<file path="src/rtl/uart_pkg.sv">
// uart_pkg: state encodings and baud-period formula shared by the UART receiver and transmitter.
package uart_pkg;

    typedef enum logic [2:0] {
        IDLE  = 3'd0,
        START = 3'd1,
        DATA  = 3'd2,
        STOP  = 3'd3,
        BREAK = 3'd4
    } state_t;

    function automatic int baud_count(input int clk_freq_mhz, input int baudrate);
        return clk_freq_mhz * 1_000_000 / baudrate;
    endfunction

endpackage

</file>
<file path="src/rtl/uart_sync2.sv">
// uart_sync2: two-flop synchronizer for an asynchronous single-bit input.
module uart_sync2 #(
    parameter logic RESET_VAL = 1'b1
) (
    input  logic clk,
    input  logic rst,
    input  logic d,
    output logic q
);

    logic meta;

    always_ff @(posedge clk or posedge rst) begin
        if (rst) begin
            meta <= RESET_VAL;
            q    <= RESET_VAL;
        end else begin
            meta <= d;
            q    <= meta;
        end
    end

endmodule

</file>
<file path="src/rtl/uart_rx.sv">
// uart_rx: 8N1 LSB-first UART receiver with valid/ack handshake, framing-error pulse and sticky overrun.
module uart_rx
    import uart_pkg::*;
#(
    parameter int DATA_WIDTH     = 8,
    parameter int BAUDRATE       = 9600,
    parameter int CLK_FREQ_MHZ   = 125,
    parameter int BAUDRATE_COUNT = baud_count(CLK_FREQ_MHZ, BAUDRATE),
    parameter int BAUDRATE_WIDTH = $clog2(BAUDRATE_COUNT)
) (
    input  logic                  clk,
    input  logic                  rst,
    input  logic                  rx,
    input  logic                  rx_ack,
    output logic [DATA_WIDTH-1:0] data_o,
    output logic                  rx_valid,
    output logic                  rx_busy,
    output logic                  frame_err,
    output logic                  overrun
);

    localparam int BIT_WIDTH = $clog2(DATA_WIDTH) + 1;
    localparam logic [BAUDRATE_WIDTH-1:0] BAUD_LAST = BAUDRATE_WIDTH'(BAUDRATE_COUNT - 1);
    localparam logic [BAUDRATE_WIDTH-1:0] BAUD_HALF = BAUDRATE_WIDTH'(BAUDRATE_COUNT / 2 - 1);
    localparam logic [BIT_WIDTH-1:0]      BIT_LAST  = BIT_WIDTH'(DATA_WIDTH - 1);

    state_t                  state, state_n;
    logic [BAUDRATE_WIDTH-1:0] baud_cnt, baud_n;
    logic [BIT_WIDTH-1:0]    bit_cnt, bit_n;
    logic [DATA_WIDTH-1:0]   shift_reg, shift_n;
    logic                    good, good_n, ferr_n;
    logic                    rx_s;

    uart_sync2 #(.RESET_VAL(1'b1)) u_sync (
        .clk (clk),
        .rst (rst),
        .d   (rx),
        .q   (rx_s)
    );

    assign rx_busy = (state != IDLE);

    always_comb begin
        state_n = state;
        baud_n  = (state == IDLE) ? '0 : baud_cnt + 1'b1;
        bit_n   = bit_cnt;
        shift_n = shift_reg;
        good_n  = 1'b0;
        ferr_n  = 1'b0;
        case (state)
            IDLE: if (!rx_s) state_n = START;
            START: if (baud_cnt == BAUD_HALF) begin
                state_n = rx_s ? IDLE : DATA;
                baud_n  = '0;
                bit_n   = '0;
            end
            // shifting in from the top leaves bit 0 at the LSB after the last data bit
            DATA: if (baud_cnt == BAUD_LAST) begin
                shift_n = {rx_s, shift_reg[DATA_WIDTH-1:1]};
                bit_n   = bit_cnt + 1'b1;
                baud_n  = '0;
                if (bit_cnt == BIT_LAST) state_n = STOP;
            end
            STOP: if (baud_cnt == BAUD_LAST) begin
                baud_n  = '0;
                good_n  = rx_s;
                ferr_n  = !rx_s;
                state_n = rx_s ? IDLE : BREAK;
            end
            BREAK: begin
                baud_n = '0;
                if (rx_s) state_n = IDLE;
            end
            default: state_n = IDLE;
        endcase
    end

    always_ff @(posedge clk or posedge rst) begin
        if (rst) begin
            state     <= IDLE;
            baud_cnt  <= '0;
            bit_cnt   <= '0;
            shift_reg <= '0;
            good      <= 1'b0;
            frame_err <= 1'b0;
            data_o    <= '0;
            rx_valid  <= 1'b0;
            overrun   <= 1'b0;
        end else begin
            state     <= state_n;
            baud_cnt  <= baud_n;
            bit_cnt   <= bit_n;
            shift_reg <= shift_n;
            good      <= good_n;
            frame_err <= ferr_n;
            // a completion beats a same-cycle ack; the ack still absorbs the old byte so no overrun
            if (good) begin
                data_o   <= shift_reg;
                rx_valid <= 1'b1;
                overrun  <= rx_valid & ~rx_ack;
            end else if (rx_ack && rx_valid) begin
                rx_valid <= 1'b0;
                overrun  <= 1'b0;
            end
        end
    end

endmodule

</file>
<file path="config.mk">
export PLATFORM = asap7
export DESIGN_NAME = uart_rx
export DESIGN_NICKNAME = d
export VERILOG_FILES = /design/src/rtl/uart_pkg.sv /design/src/rtl/uart_sync2.sv /design/src/rtl/uart_rx.sv
export SDC_FILE = /design/constraint.sdc
export NUM_CORES = 1
export LEC_CHECK = 0
export ABC_AREA = 1
export BUFFER_PORTS_ARGS = -buffer_cell BUFx4_ASAP7_75t_R
export CORE_ASPECT_RATIO = 0.6
export CORE_MARGIN = 2
export CORE_UTILIZATION = 55
export CORNER = BC
export CTS_BUF_LIST = BUFx4_ASAP7_75t_R BUFx8_ASAP7_75t_R
export DETAILED_ROUTE_END_ITERATION = 8
export GPL_ROUTABILITY_DRIVEN = 1
export PLACE_DENSITY = 0.78
export SLEW_MARGIN = 20
export SYNTH_ARGS = -nofsm -noshare
export SYNTH_HDL_FRONTEND = slang
export SYNTH_HIERARCHICAL = 1
export SYNTH_MINIMUM_KEEP_SIZE = 0
export SYNTH_SLANG_ARGS = --single-unit
</file>
<file path="constraint.sdc">
# times in ps, capacitances in fF
create_clock -name clk -period 190 [get_ports clk]
set_input_delay 38 -clock clk [delete_from_list [all_inputs] [get_ports clk]]
set_output_delay 38 -clock clk [all_outputs]
set_load 2 [all_outputs]
</file>
==> impl_metrics.ini, run 1 <==
[run_status]
status = finished, final reports clean

[global_routing]
grt_start_max_net_pins = 20
grt-ovfl-total = 0
grt_use_total_pct = 5.49
grt_pass1_vias = 2253
grt_pass1_wl_um = 1090

[clocking]
htree_levels = 2
cts-buffers-inserted = 5
cts_root_buf = BUFx4
clk_pin_slew_worst_paths_ps = 19
cts_sinks = 43
cts_tree = built
clkLatencyLatePin_ps = 43
ctsLongestPathBuffers = 2

[min_path]
hold_class = primary input to async pin

[detailed_routing]
ant_nets = 0
wire_per_inst_um = 1.63
drt_wl_total_um = 666
route.m3.wl_um = 295
drtIter0Drc = 60
wl_m2_um = 289
drt-vias-per-instance = 6.10
wl_m4_um = 68
via_count = 2494
firstDrtPassIters = 3
post-route-drc-count = 0

[cells_and_area]
nNetsFinal = 366
fillCellCount = 351
drive_gt1_share_pct = 31.7
n_antenna_cell = 0
syn_to_final_growth_pct = 23.0
fin_util_pct = 70.2
largest_reg_flops = 14

[critical_path]
reg2reg_from = baud_cnt[11]
worstPathArrival_ps = 219
crit_fanout = 5
r2r_slack_ps = 0.2
r2r_end = baud_cnt[1]
crit_start = baud_cnt[11]
reg2regPathDepth = 8
worstPathRequired_ps = 219
critical_path_class = register to register
end_kind = register
start_kind = register
cp-endpoint = baud_cnt[1]

[die]
start_util_pct = 57.1
die_h_um = 10.4
core-area_um2 = 66.1
die_w_um = 14.7
die_area_um2 = 153
ios = 16
rows = 23

[sta]
drv_slew = 0
fin_skew_ps = 2.91
rsz0062_at_grt = true
min_period_ps = 190
fmax_mhz = 5270
setup_violations = 0
worst_slew_pin_slew_ps = 66.5
hold_viol = 0
post-route-period-util_pct = 99.9
slew_headroom_pct = 79.2

[pwr]
p_int_uw = 281
power.density_mw_per_mm2 = 8950
ir_drop_mv = 6.46
pwr-share-seq_pct = 47.1
p_sw_share_pct = 32.2
power_leakage_nw = 26.7
power_frac_comb_pct = 5.6
p_total_uw = 415
switchingPower_uw = 134
clkPwrFrac_pct = 47.3

[synthesis]
synth.area.top_cells = DFFASRHQNx1 (43%), NOR2x1 (9.3%), NAND2x1 (7.2%), INVx1 (4.5%), AO21x1 (4.4%)
synth_top_area_share_pct = 43.2
yosysSeqAreaShare_pct = 43.2
synth_top_cell_by_area = DFFASRHQNx1
synthArstFlopShare_pct = 100
synth.ff_latch_count = 43
synthDistinctLibCells = 32
synthFlopType = DFFASRHQNx1
syn_area_um2 = 37.7
syn_area_per_cell_um2 = 0.141
synth_cells = 268
synth_warnings = 33

[place]
hpwl_um = 523
portBuffers = 15
gp_congestion = 0.586

[job]
cap_violations = 0
[worst max-delay path: stages (launching register included)]
cell and delay (ps):
DFFASRHQNx1 56, NAND2x1 20, NOR2x2 13, NAND2x2 13, OAI21x1 11, NAND2x1 14, NOR2x2 16, BUFx6f 19
AOI21x1 9
[worst min path at each step]
stage | slack [ps] | startpoint | endpoint
floorplan | 19 | rst | u_sync/meta
global placement | 35 | u_sync/meta | u_sync/q
detailed placement | 35 | u_sync/meta | u_sync/q
CTS | 4 | rst | u_sync/q
global route | 3 | rst | u_sync/meta
finish | 4 | rst | u_sync/q
[Yosys cell counts, types with 2 or more instances]
library cell,instances
AND3x1,7
DFFASRHQNx1,43
XNOR2x2,2
INVx2,3
OAI21x1,13
NAND2x2,7
BUFx2,2
AOI21x1,7
INVx1,39
AND2x2,2
NAND2x1,31
NOR2x2,11
AO21x1,19
TIEHIx1,2
INVx3,4
BUFx6f,3
NOR3x1,3
XOR2x2,9
NAND3x1,6
NOR2x1,40
OR4x1,4
[per-stage QoR]
| step | hold slack [ps] | instances | setup WS [ps] | area (µm²) | setup TNS (ps) |
|---|---|---|---|---|---|
| 2_1_floorplan | 19.4 | 309 | -3.54 | 39.6 | -16.4 |
| 3_3_place_gp | 34.9 | 389 | -0.220 | 44.0 | -0.220 |
| 3_5_place_dp | 34.9 | 389 | -1.63 | 44.0 | -2.14 |
| 4_1_cts | 4.18 | 404 | -0.838 | 45.5 | -0.838 |
| 5_1_grt | 2.89 | 409 | -4.81 | 46.4 | -45.8 |
| 6_report | 4.32 | 409 | 0.181 | 46.4 | 0 |
[layout make-up]
type                    instances  area, µm²  share of cell area [%]
flip-flops and latches         43       16.3                    35.1
repair buffers                 53       5.09                    11.0
clock inverters                 2      0.146                   0.314
tie cells                      43       1.88                    4.06
well taps                      46       1.34                    2.89
inverters                      47       2.29                    4.94
clock buffers                   6      0.612                    1.32
multi-input cells             169       18.7                    40.4
[routing by layer]
layer  global-route usage (%)  share of wire (%)
M4                       1.68                 10
M5                       1.38                1.8
M7                          0                  0
M6                          0                  0
M2                       14.3                 43
M3                       9.60                 44
[cells by family (layout without fill, tap and decap cells)]
family	after synthesis	in the layout	share of synthesized area [%]
buf+inv	55	108	8.81
xor+xnor	11	11	4.68
flops	43	43	43.2
compound gates	42	42	11.6
simple gates	115	116	31.5
other cells	2	43	0.232
[timing repair]
item                                   in CTS  in global routing
resized for setup                           4                  6
pin swaps                                   2                  9
setup buffers                               5                  4
endpoints found under the hold margin       3                  0
gates cloned                                0                  1
hold buffers                                2                  0
setup endpoints to repair                  19                 26
[placed cells by master (no fill, tap or decap), types with 2 or more instances in the layout]
cell type    instances
BUFx4               21
NAND3x1              6
AND2x2               2
TIEHIx1             43
BUFx2                2
BUFx6f               4
OR4x1                4
AOI21x1              7
INVx2                4
AND3x2               2
NOR2x1              38
INVx3                6
NOR3x1               2
INVx1               38
BUFx3               31
NAND2x1             27
NAND2x2             11
OAI21x1             13
DFFASRHQNx1         43
AO21x1              19
NOR2x2              13
AND3x1               6
XOR2x2               9
XNOR2x2              2
[power groups by stage]
stage	Clock, mW	Sequential [mW]	Combinational [mW]
finish	0.196	0.195	0.0231
global route	0.211	0.195	0.0250
CTS	0.200	0.196	0.0228
detailed placement	0	0.202	0.0219
global placement	0	0.202	0.0217
floorplan	0	0.202	0.0159
Power figures use the tool's default switching activity.
==> run 2, diff against run 1 <==
--- a/config.mk
+++ b/config.mk
@@ -6,15 +6,16 @@
 export NUM_CORES = 1
 export LEC_CHECK = 0
 export ABC_AREA = 1
-export BUFFER_PORTS_ARGS = -buffer_cell BUFx4_ASAP7_75t_R
 export CORE_ASPECT_RATIO = 0.6
 export CORE_MARGIN = 2
 export CORE_UTILIZATION = 55
 export CORNER = BC
-export CTS_BUF_LIST = BUFx4_ASAP7_75t_R BUFx8_ASAP7_75t_R
+export CTS_BUF_LIST = BUFx2_ASAP7_75t_R BUFx4_ASAP7_75t_R BUFx8_ASAP7_75t_R
+export CTS_CLUSTER_DIAMETER = 40
 export DETAILED_ROUTE_END_ITERATION = 8
+export DONT_BUFFER_PORTS = 1
 export GPL_ROUTABILITY_DRIVEN = 1
-export PLACE_DENSITY = 0.78
+export PLACE_DENSITY = 0.76
 export SLEW_MARGIN = 20
 export SYNTH_ARGS = -nofsm -noshare
 export SYNTH_HDL_FRONTEND = slang
==> run 2 against run 1 <==
  * The run now ends with negative setup slack unresolved
  * Clock skew decreased by 0.17 ps
  * Register-to-register slack barely moved
  * Wire length up 1.5%
  * Cell count fell by 3.2%
  * Sequential power about the same
  * Non-clock buffer count fell by 13
  * Core utilization is 1.7 points lower
  * Design area down 2.5%
  * Clock power is 3% lower
  * Die area did not move
  * Clock-buffer cell count is the same
  * Critical path type unchanged
  * Highest routed layer unchanged
==> impl_metrics.ini, run 2 (same netlist as run 1, synthesis figures left out) <==
[sta]
whs_ps = 0.532
finalWorstSetupSlack_ps = -0.243
drv_slew = 0
post-route-period-util_pct = 100
setup_violations = 2
slew_headroom_pct = 66.9
min_period_ps = 190
fin_skew_ps = 2.74
rsz0062_at_grt = true
worst_slew_pin_slew_ps = 106
fmax_mhz = 5260
hold_viol = 0

[global_routing]
grt-ovfl-total = 0
grt_use_total_pct = 5.32
grt_pass1_wl_um = 1060
grt_start_max_net_pins = 42
grt_pass1_vias = 2191

[die]
die_h_um = 10.4
rows = 23
die_w_um = 14.7
ios = 16
core-area_um2 = 66.1
start_util_pct = 57.1
die_area_um2 = 153

[cells_and_area]
drive_gt1_share_pct = 30.3
finalNonFillerCells = 396
largest_reg_flops = 14
nNetsFinal = 353
syn_to_final_growth_pct = 19.9
fillCellCount = 347
most-common-layout-cells = DFFASRHQNx1 (43), TIEHIx1 (43), INVx1 (36)
n_antenna_cell = 0

[place]
gp_congestion = 0.577
portBuffers = 0
hpwl_um = 515
place_inst = 373

[critical_path]
cpMostUsedCell = NAND2x2
cpPeakStageDelay_ps = 51
worstPathRequired_ps = 220
critical_path_class = register to register
reg2regPathDepth = 9
reg2reg_from = baud_cnt[1]
end_kind = register
cp_cell_sequence = BUFx3 -> NAND2x2 -> NOR2x1 -> NAND2x1 -> OAI21x1 -> NAND2x2 -> NOR2x2 -> BUFx6f -> AOI21x1
crit_slowest_cell = DFFASRHQNx1
worstPathArrival_ps = 220
crit_fanout = 4
start_kind = register
r2r_slack_ps = -0.2
crit_family = simple AND/OR/NAND/NOR gates
r2r_end = baud_cnt[11]
crit_buf_inv = 2

[run_status]
failed_checks = negative setup slack
status = complete, but fails checks

[clocking]
cts_sinks = 43
ctsLongestPathBuffers = 2
clk_pin_slew_worst_paths_ps = 19
clkLatencyLatePin_ps = 43
cts-buffers-inserted = 5
htree_levels = 2
cts_root_buf = BUFx4
cts_tree = built

[pwr]
power.density_mw_per_mm2 = 8980
ir_drop_mv = 7.31
power_leakage_nw = 26.0
p_total_uw = 406

[min_path]
hold_class = primary input to async pin

[detailed_routing]
drt_wl_total_um = 676
firstDrtPassIters = 3
post-route-drc-count = 0
via_count = 2486
drtIter0Drc = 72
wire_per_inst_um = 1.71
ant_nets = 0
drt-vias-per-instance = 6.28

[job]
cap_violations = 0
==> run 2: cell types whose count changed in the layout (fill, tap and decap cells not counted), sizes merged <==
cell | previous run | this run
BUF | 59 | 46
==> run 2: what timing repair did <==
| action | in CTS | in global routing |
|---|---|---|
| endpoints found under the hold margin | 3 | 0 |
| pin swaps | 4 | 16 |
| setup endpoints to repair | 18 | 29 |
| resized for setup | 3 | 10 |
| setup buffers | 5 | 5 |
| gates cloned | 0 | 1 |
| hold buffers | 4 | 0 |
==> run 2: metal layers <==
metal / part of all wire [%] / GRT usage (%) / vias up / routed length [µm]
M2: 41 / 13.9 / 1355 / 278
M5: 2.1 / 0.928 / 0 / 14
M4: 12 / 1.68 / 22 / 82
M7: 0 / 0 / - / 0
M3: 44 / 9.51 / 170 / 300
M1: - / - / 939 / -
M6: 0 / 0 / 0 / 0
==> run 2: how the worst max path moves through the flow <==
stage | start | depth (start not counted) | slack (ps) | endpoint
2_1_floorplan | baud_cnt[13] | 9 | -4 | baud_cnt[11]
3_3_place_gp | baud_cnt[5] | 7 | -2 | bit_cnt[3]
3_5_place_dp | baud_cnt[5] | 7 | -3 | bit_cnt[3]
4_1_cts | baud_cnt[5] | 7 | -0.6 | shift_reg[4]
5_1_grt | baud_cnt[11] | 8 | -4 | baud_cnt[1]
6_report | baud_cnt[1] | 9 | -0.2 | baud_cnt[11]
==> run 2: layout make-up <==
| cell class | count | area [µm²] | area share [%] |
|---|---|---|---|
| clock inverter | 2 | 0.146 | 0.322 |
| multi-input combinational | 169 | 18.8 | 41.5 |
| tie | 43 | 1.88 | 4.16 |
| timing repair buffer | 40 | 3.91 | 8.64 |
| inverter | 47 | 2.32 | 5.12 |
| tap | 46 | 1.34 | 2.96 |
| sequential | 43 | 16.3 | 36.0 |
| clock buffer | 6 | 0.583 | 1.29 |
==> run 2: power breakdown <==
part	total, mW	internal [mW]	switching, mW
Clock	0.190	0.0756	0.114
Sequential	0.195	0.195	0.000638
Combinational	0.0205	0.00293	0.0176
==> run 2: tightest hold or removal path, stage by stage <==
cell   delay [ps]
BUFx2          12
INVx3           4
BUFx2          13
==> run 2: per-stage QoR <==
| step | utilization, % | instance area, µm² | setup WS (ps) | setup TNS, ps |
|---|---|---|---|---|
| global placement | 64.3 | 42.5 | -1.53 | -1.87 |
| floorplan | - | 39.6 | -3.54 | -16.4 |
| CTS | 66.9 | 44.2 | -0.644 | -0.644 |
| global route | 68.5 | 45.2 | -4.32 | -46.1 |
| detailed placement | 64.3 | 42.5 | -3.29 | -6.80 |
| finish | 68.5 | 45.2 | -0.243 | -0.447 |
==> run 3, diff against run 2 <==
--- a/config.mk
+++ b/config.mk
@@ -8,14 +8,13 @@
 export ABC_AREA = 1
 export CORE_ASPECT_RATIO = 0.6
 export CORE_MARGIN = 2
-export CORE_UTILIZATION = 55
+export CORE_UTILIZATION = 45
 export CORNER = BC
 export CTS_BUF_LIST = BUFx2_ASAP7_75t_R BUFx4_ASAP7_75t_R BUFx8_ASAP7_75t_R
 export CTS_CLUSTER_DIAMETER = 40
 export DETAILED_ROUTE_END_ITERATION = 8
 export DONT_BUFFER_PORTS = 1
 export GPL_ROUTABILITY_DRIVEN = 1
-export PLACE_DENSITY = 0.76
 export SLEW_MARGIN = 20
 export SYNTH_ARGS = -nofsm -noshare
 export SYNTH_HDL_FRONTEND = slang
==> constraint.sdc (replaced) <==
# times in ps, capacitances in fF
create_clock -name clk -period 170 [get_ports clk]
set_input_delay 34 -clock clk [delete_from_list [all_inputs] [get_ports clk]]
set_output_delay 34 -clock clk [all_outputs]
set_load 2 [all_outputs]
==> run 3 against run 2 <==
  * The run still ends with negative setup slack unresolved
  * Wire length grew 3.7%
  * Power grew 12%
  * Sequential share of layout area decreased by 3.1 points
  * Core utilization shrank 5.9 points
  * Non-clock buffer count is 44 higher
  * Worst setup slack worse by 14 ps
  * Worst hold slack improved by 1.2 ps
  * Sequential cell count stayed put
  * Cell count is 12% higher
  * Critical endpoint is now baud_cnt[13]
  * Largest power group unchanged
  * Highest routed layer unchanged
==> impl_metrics.ini, run 3 (same netlist as run 1, synthesis figures left out) <==
[critical_path]
crit_start = baud_cnt[1]
critical_path_class = register to register
cpMostUsedCell = NAND2x2
cp_cell_sequence = BUFx3 -> NAND2x2 -> NOR2x1 -> NAND2x1 -> OAI21x1 -> NAND2x2 -> NOR2x2 -> BUFx6f -> AOI21x1
worstPathRequired_ps = 199
end_kind = register
reg2reg_from = baud_cnt[1]
worstPathArrival_ps = 214
r2r_slack_ps = -14
cp-endpoint = baud_cnt[13]
start_kind = register
r2r_end = baud_cnt[13]
crit_slowest_cell = DFFASRHQNx1
reg2regPathDepth = 9
cpPeakStageDelay_ps = 53
crit_fanout = 5

[clocking]
clk_pin_slew_worst_paths_ps = 20
clkLatencyLatePin_ps = 43
cts_root_buf = BUFx4
ctsLongestPathBuffers = 2
cts_sinks = 43
htree_levels = 2
cts-buffers-inserted = 5
cts_tree = built

[detailed_routing]
wire_per_inst_um = 1.58
drt-vias-per-instance = 5.78
wl_m2_um = 331
wl_m4_um = 64
drt_wl_total_um = 701
firstDrtPassIters = 3
post-route-drc-count = 0
ant_nets = 0
route.m3.wl_um = 292
drtIter0Drc = 66
via_count = 2562

[run_status]
failed_checks = negative setup slack
status = complete, but fails checks

[cells_and_area]
multiInputGateArea_um2 = 19.0
seqCellArea_um2 = 16.3
nNetsFinal = 396
final_common_cell = BUFx3
largest_reg_flops = 14
fillCellCount = 455
syn_to_final_growth_pct = 31.2
n_antenna_cell = 0
most-common-layout-cells = BUFx3 (67), DFFASRHQNx1 (43), TIEHIx1 (43)
drive_gt1_share_pct = 38.2
fin_util_pct = 62.5
fin_area_um2 = 49.5

[job]
cap_violations = 0

[sta]
post-route-period-util_pct = 108
worst_slew_pin_slew_ps = 102
min_period_ps = 184
rsz0062_at_grt = true
finalWorstSetupSlack_ps = -14.0
hold_viol = 0
slew_headroom_pct = 68.0
fin_skew_ps = 2.71
fmax_mhz = 5430
drv_slew = 0
setup_violations = 31

[pwr]
power_leakage_nw = 31.9
ir_drop_mv = 3.70
power.density_mw_per_mm2 = 9210

[die]
start_util_pct = 47.7
rows = 25
die_h_um = 11.1
ios = 16
die_w_um = 15.8
core-area_um2 = 79.1
die_area_um2 = 175

[global_routing]
grt-ovfl-total = 0
grt_pass1_wl_um = 1160
grt_use_total_pct = 5.17
grt_pass1_vias = 2371
grt_start_max_net_pins = 42

[min_path]
hold_class = primary input to async pin

[place]
place_area_um2 = 45.2
portBuffers = 0
hpwl_um = 526
gp_congestion = 0.560
## run 3: cell types whose count changed in the layout (fill, tap and decap cells not counted), moves of 2 or more
| cell | previous run | this run |
|---|---|---|
| BUFx2 | 5 | 8 |
| BUFx3 | 28 | 67 |
| BUFx6f | 8 | 10 |
| INVx3 | 6 | 4 |
| NAND2x1 | 28 | 25 |
| NAND2x2 | 10 | 13 |
| NOR2x1 | 34 | 37 |
| NOR2x2 | 17 | 14 |
## run 3: critical path, delay by kind of cell (launching register included)
| kind | cells | cell delay (ps) |
|---|---|---|
| AO/OA/AOI/OAI | 2 | 20 |
| buffers and inverters | 2 | 38 |
| flip-flops | 1 | 53 |
| AND/OR/NAND/NOR | 5 | 57 |
## run 3: area by class of cell
| class | instances | area share, % |
|---|---|---|
| well taps | 50 | 2.95 |
| multi-input cells | 168 | 38.3 |
| flip-flops and latches | 43 | 33.0 |
| inverters | 47 | 4.66 |
| clock inverters | 2 | 0.295 |
| tie cells | 43 | 3.80 |
| repair buffers | 84 | 15.8 |
| clock buffers | 6 | 1.18 |
## run 3: metal layers
layer  part of all wire (%)  GRT usage [%]
M3                       42           8.75
M7                        0              0
M5                      1.9          0.988
M4                      9.1           2.06
M2                       47           13.5
M6                        0              0
## run 3: worst min-delay path by stage
stage          start          end  cells after the start
2_1_floorplan    rst  u_sync/meta                      1
3_3_place_gp     rst     u_sync/q                      1
3_5_place_dp     rst     u_sync/q                      1
4_1_cts          rst   bit_cnt[0]                      2
5_1_grt          rst   bit_cnt[0]                      2
6_report         rst   bit_cnt[0]                      2
## run 3: through the flow
stage                     power, mW  setup TNS [ps]  instances  hold WS, ps  worst slack, ps
final                         0.456            -268        443         1.75            -14.0
after global routing          0.476            -427        443         2.53            -18.7
after CTS                     0.461            -299        438         6.35            -13.6
after detailed placement      0.246            -321        405         16.4            -14.9
after global placement        0.246            -248        405         16.5            -13.9
after floorplan               0.243            -385        309         15.4            -23.5
## run 3: repair_timing
action	4_1_cts	5_1_grt
hold endpoints to repair	4	0
endpoints found under the setup margin	30	31
pin swaps	16	12
resized for setup	16	5
setup buffers	17	5
hold buffers	7	0
cloned	1	0
## run 3: report_power, final
group / internal (mW) / switching [mW] / total (mW)
clock: 0.0839 / 0.129 / 0.213
combinational: 0.00443 / 0.0201 / 0.0246
sequential: 0.218 / 0.000717 / 0.219
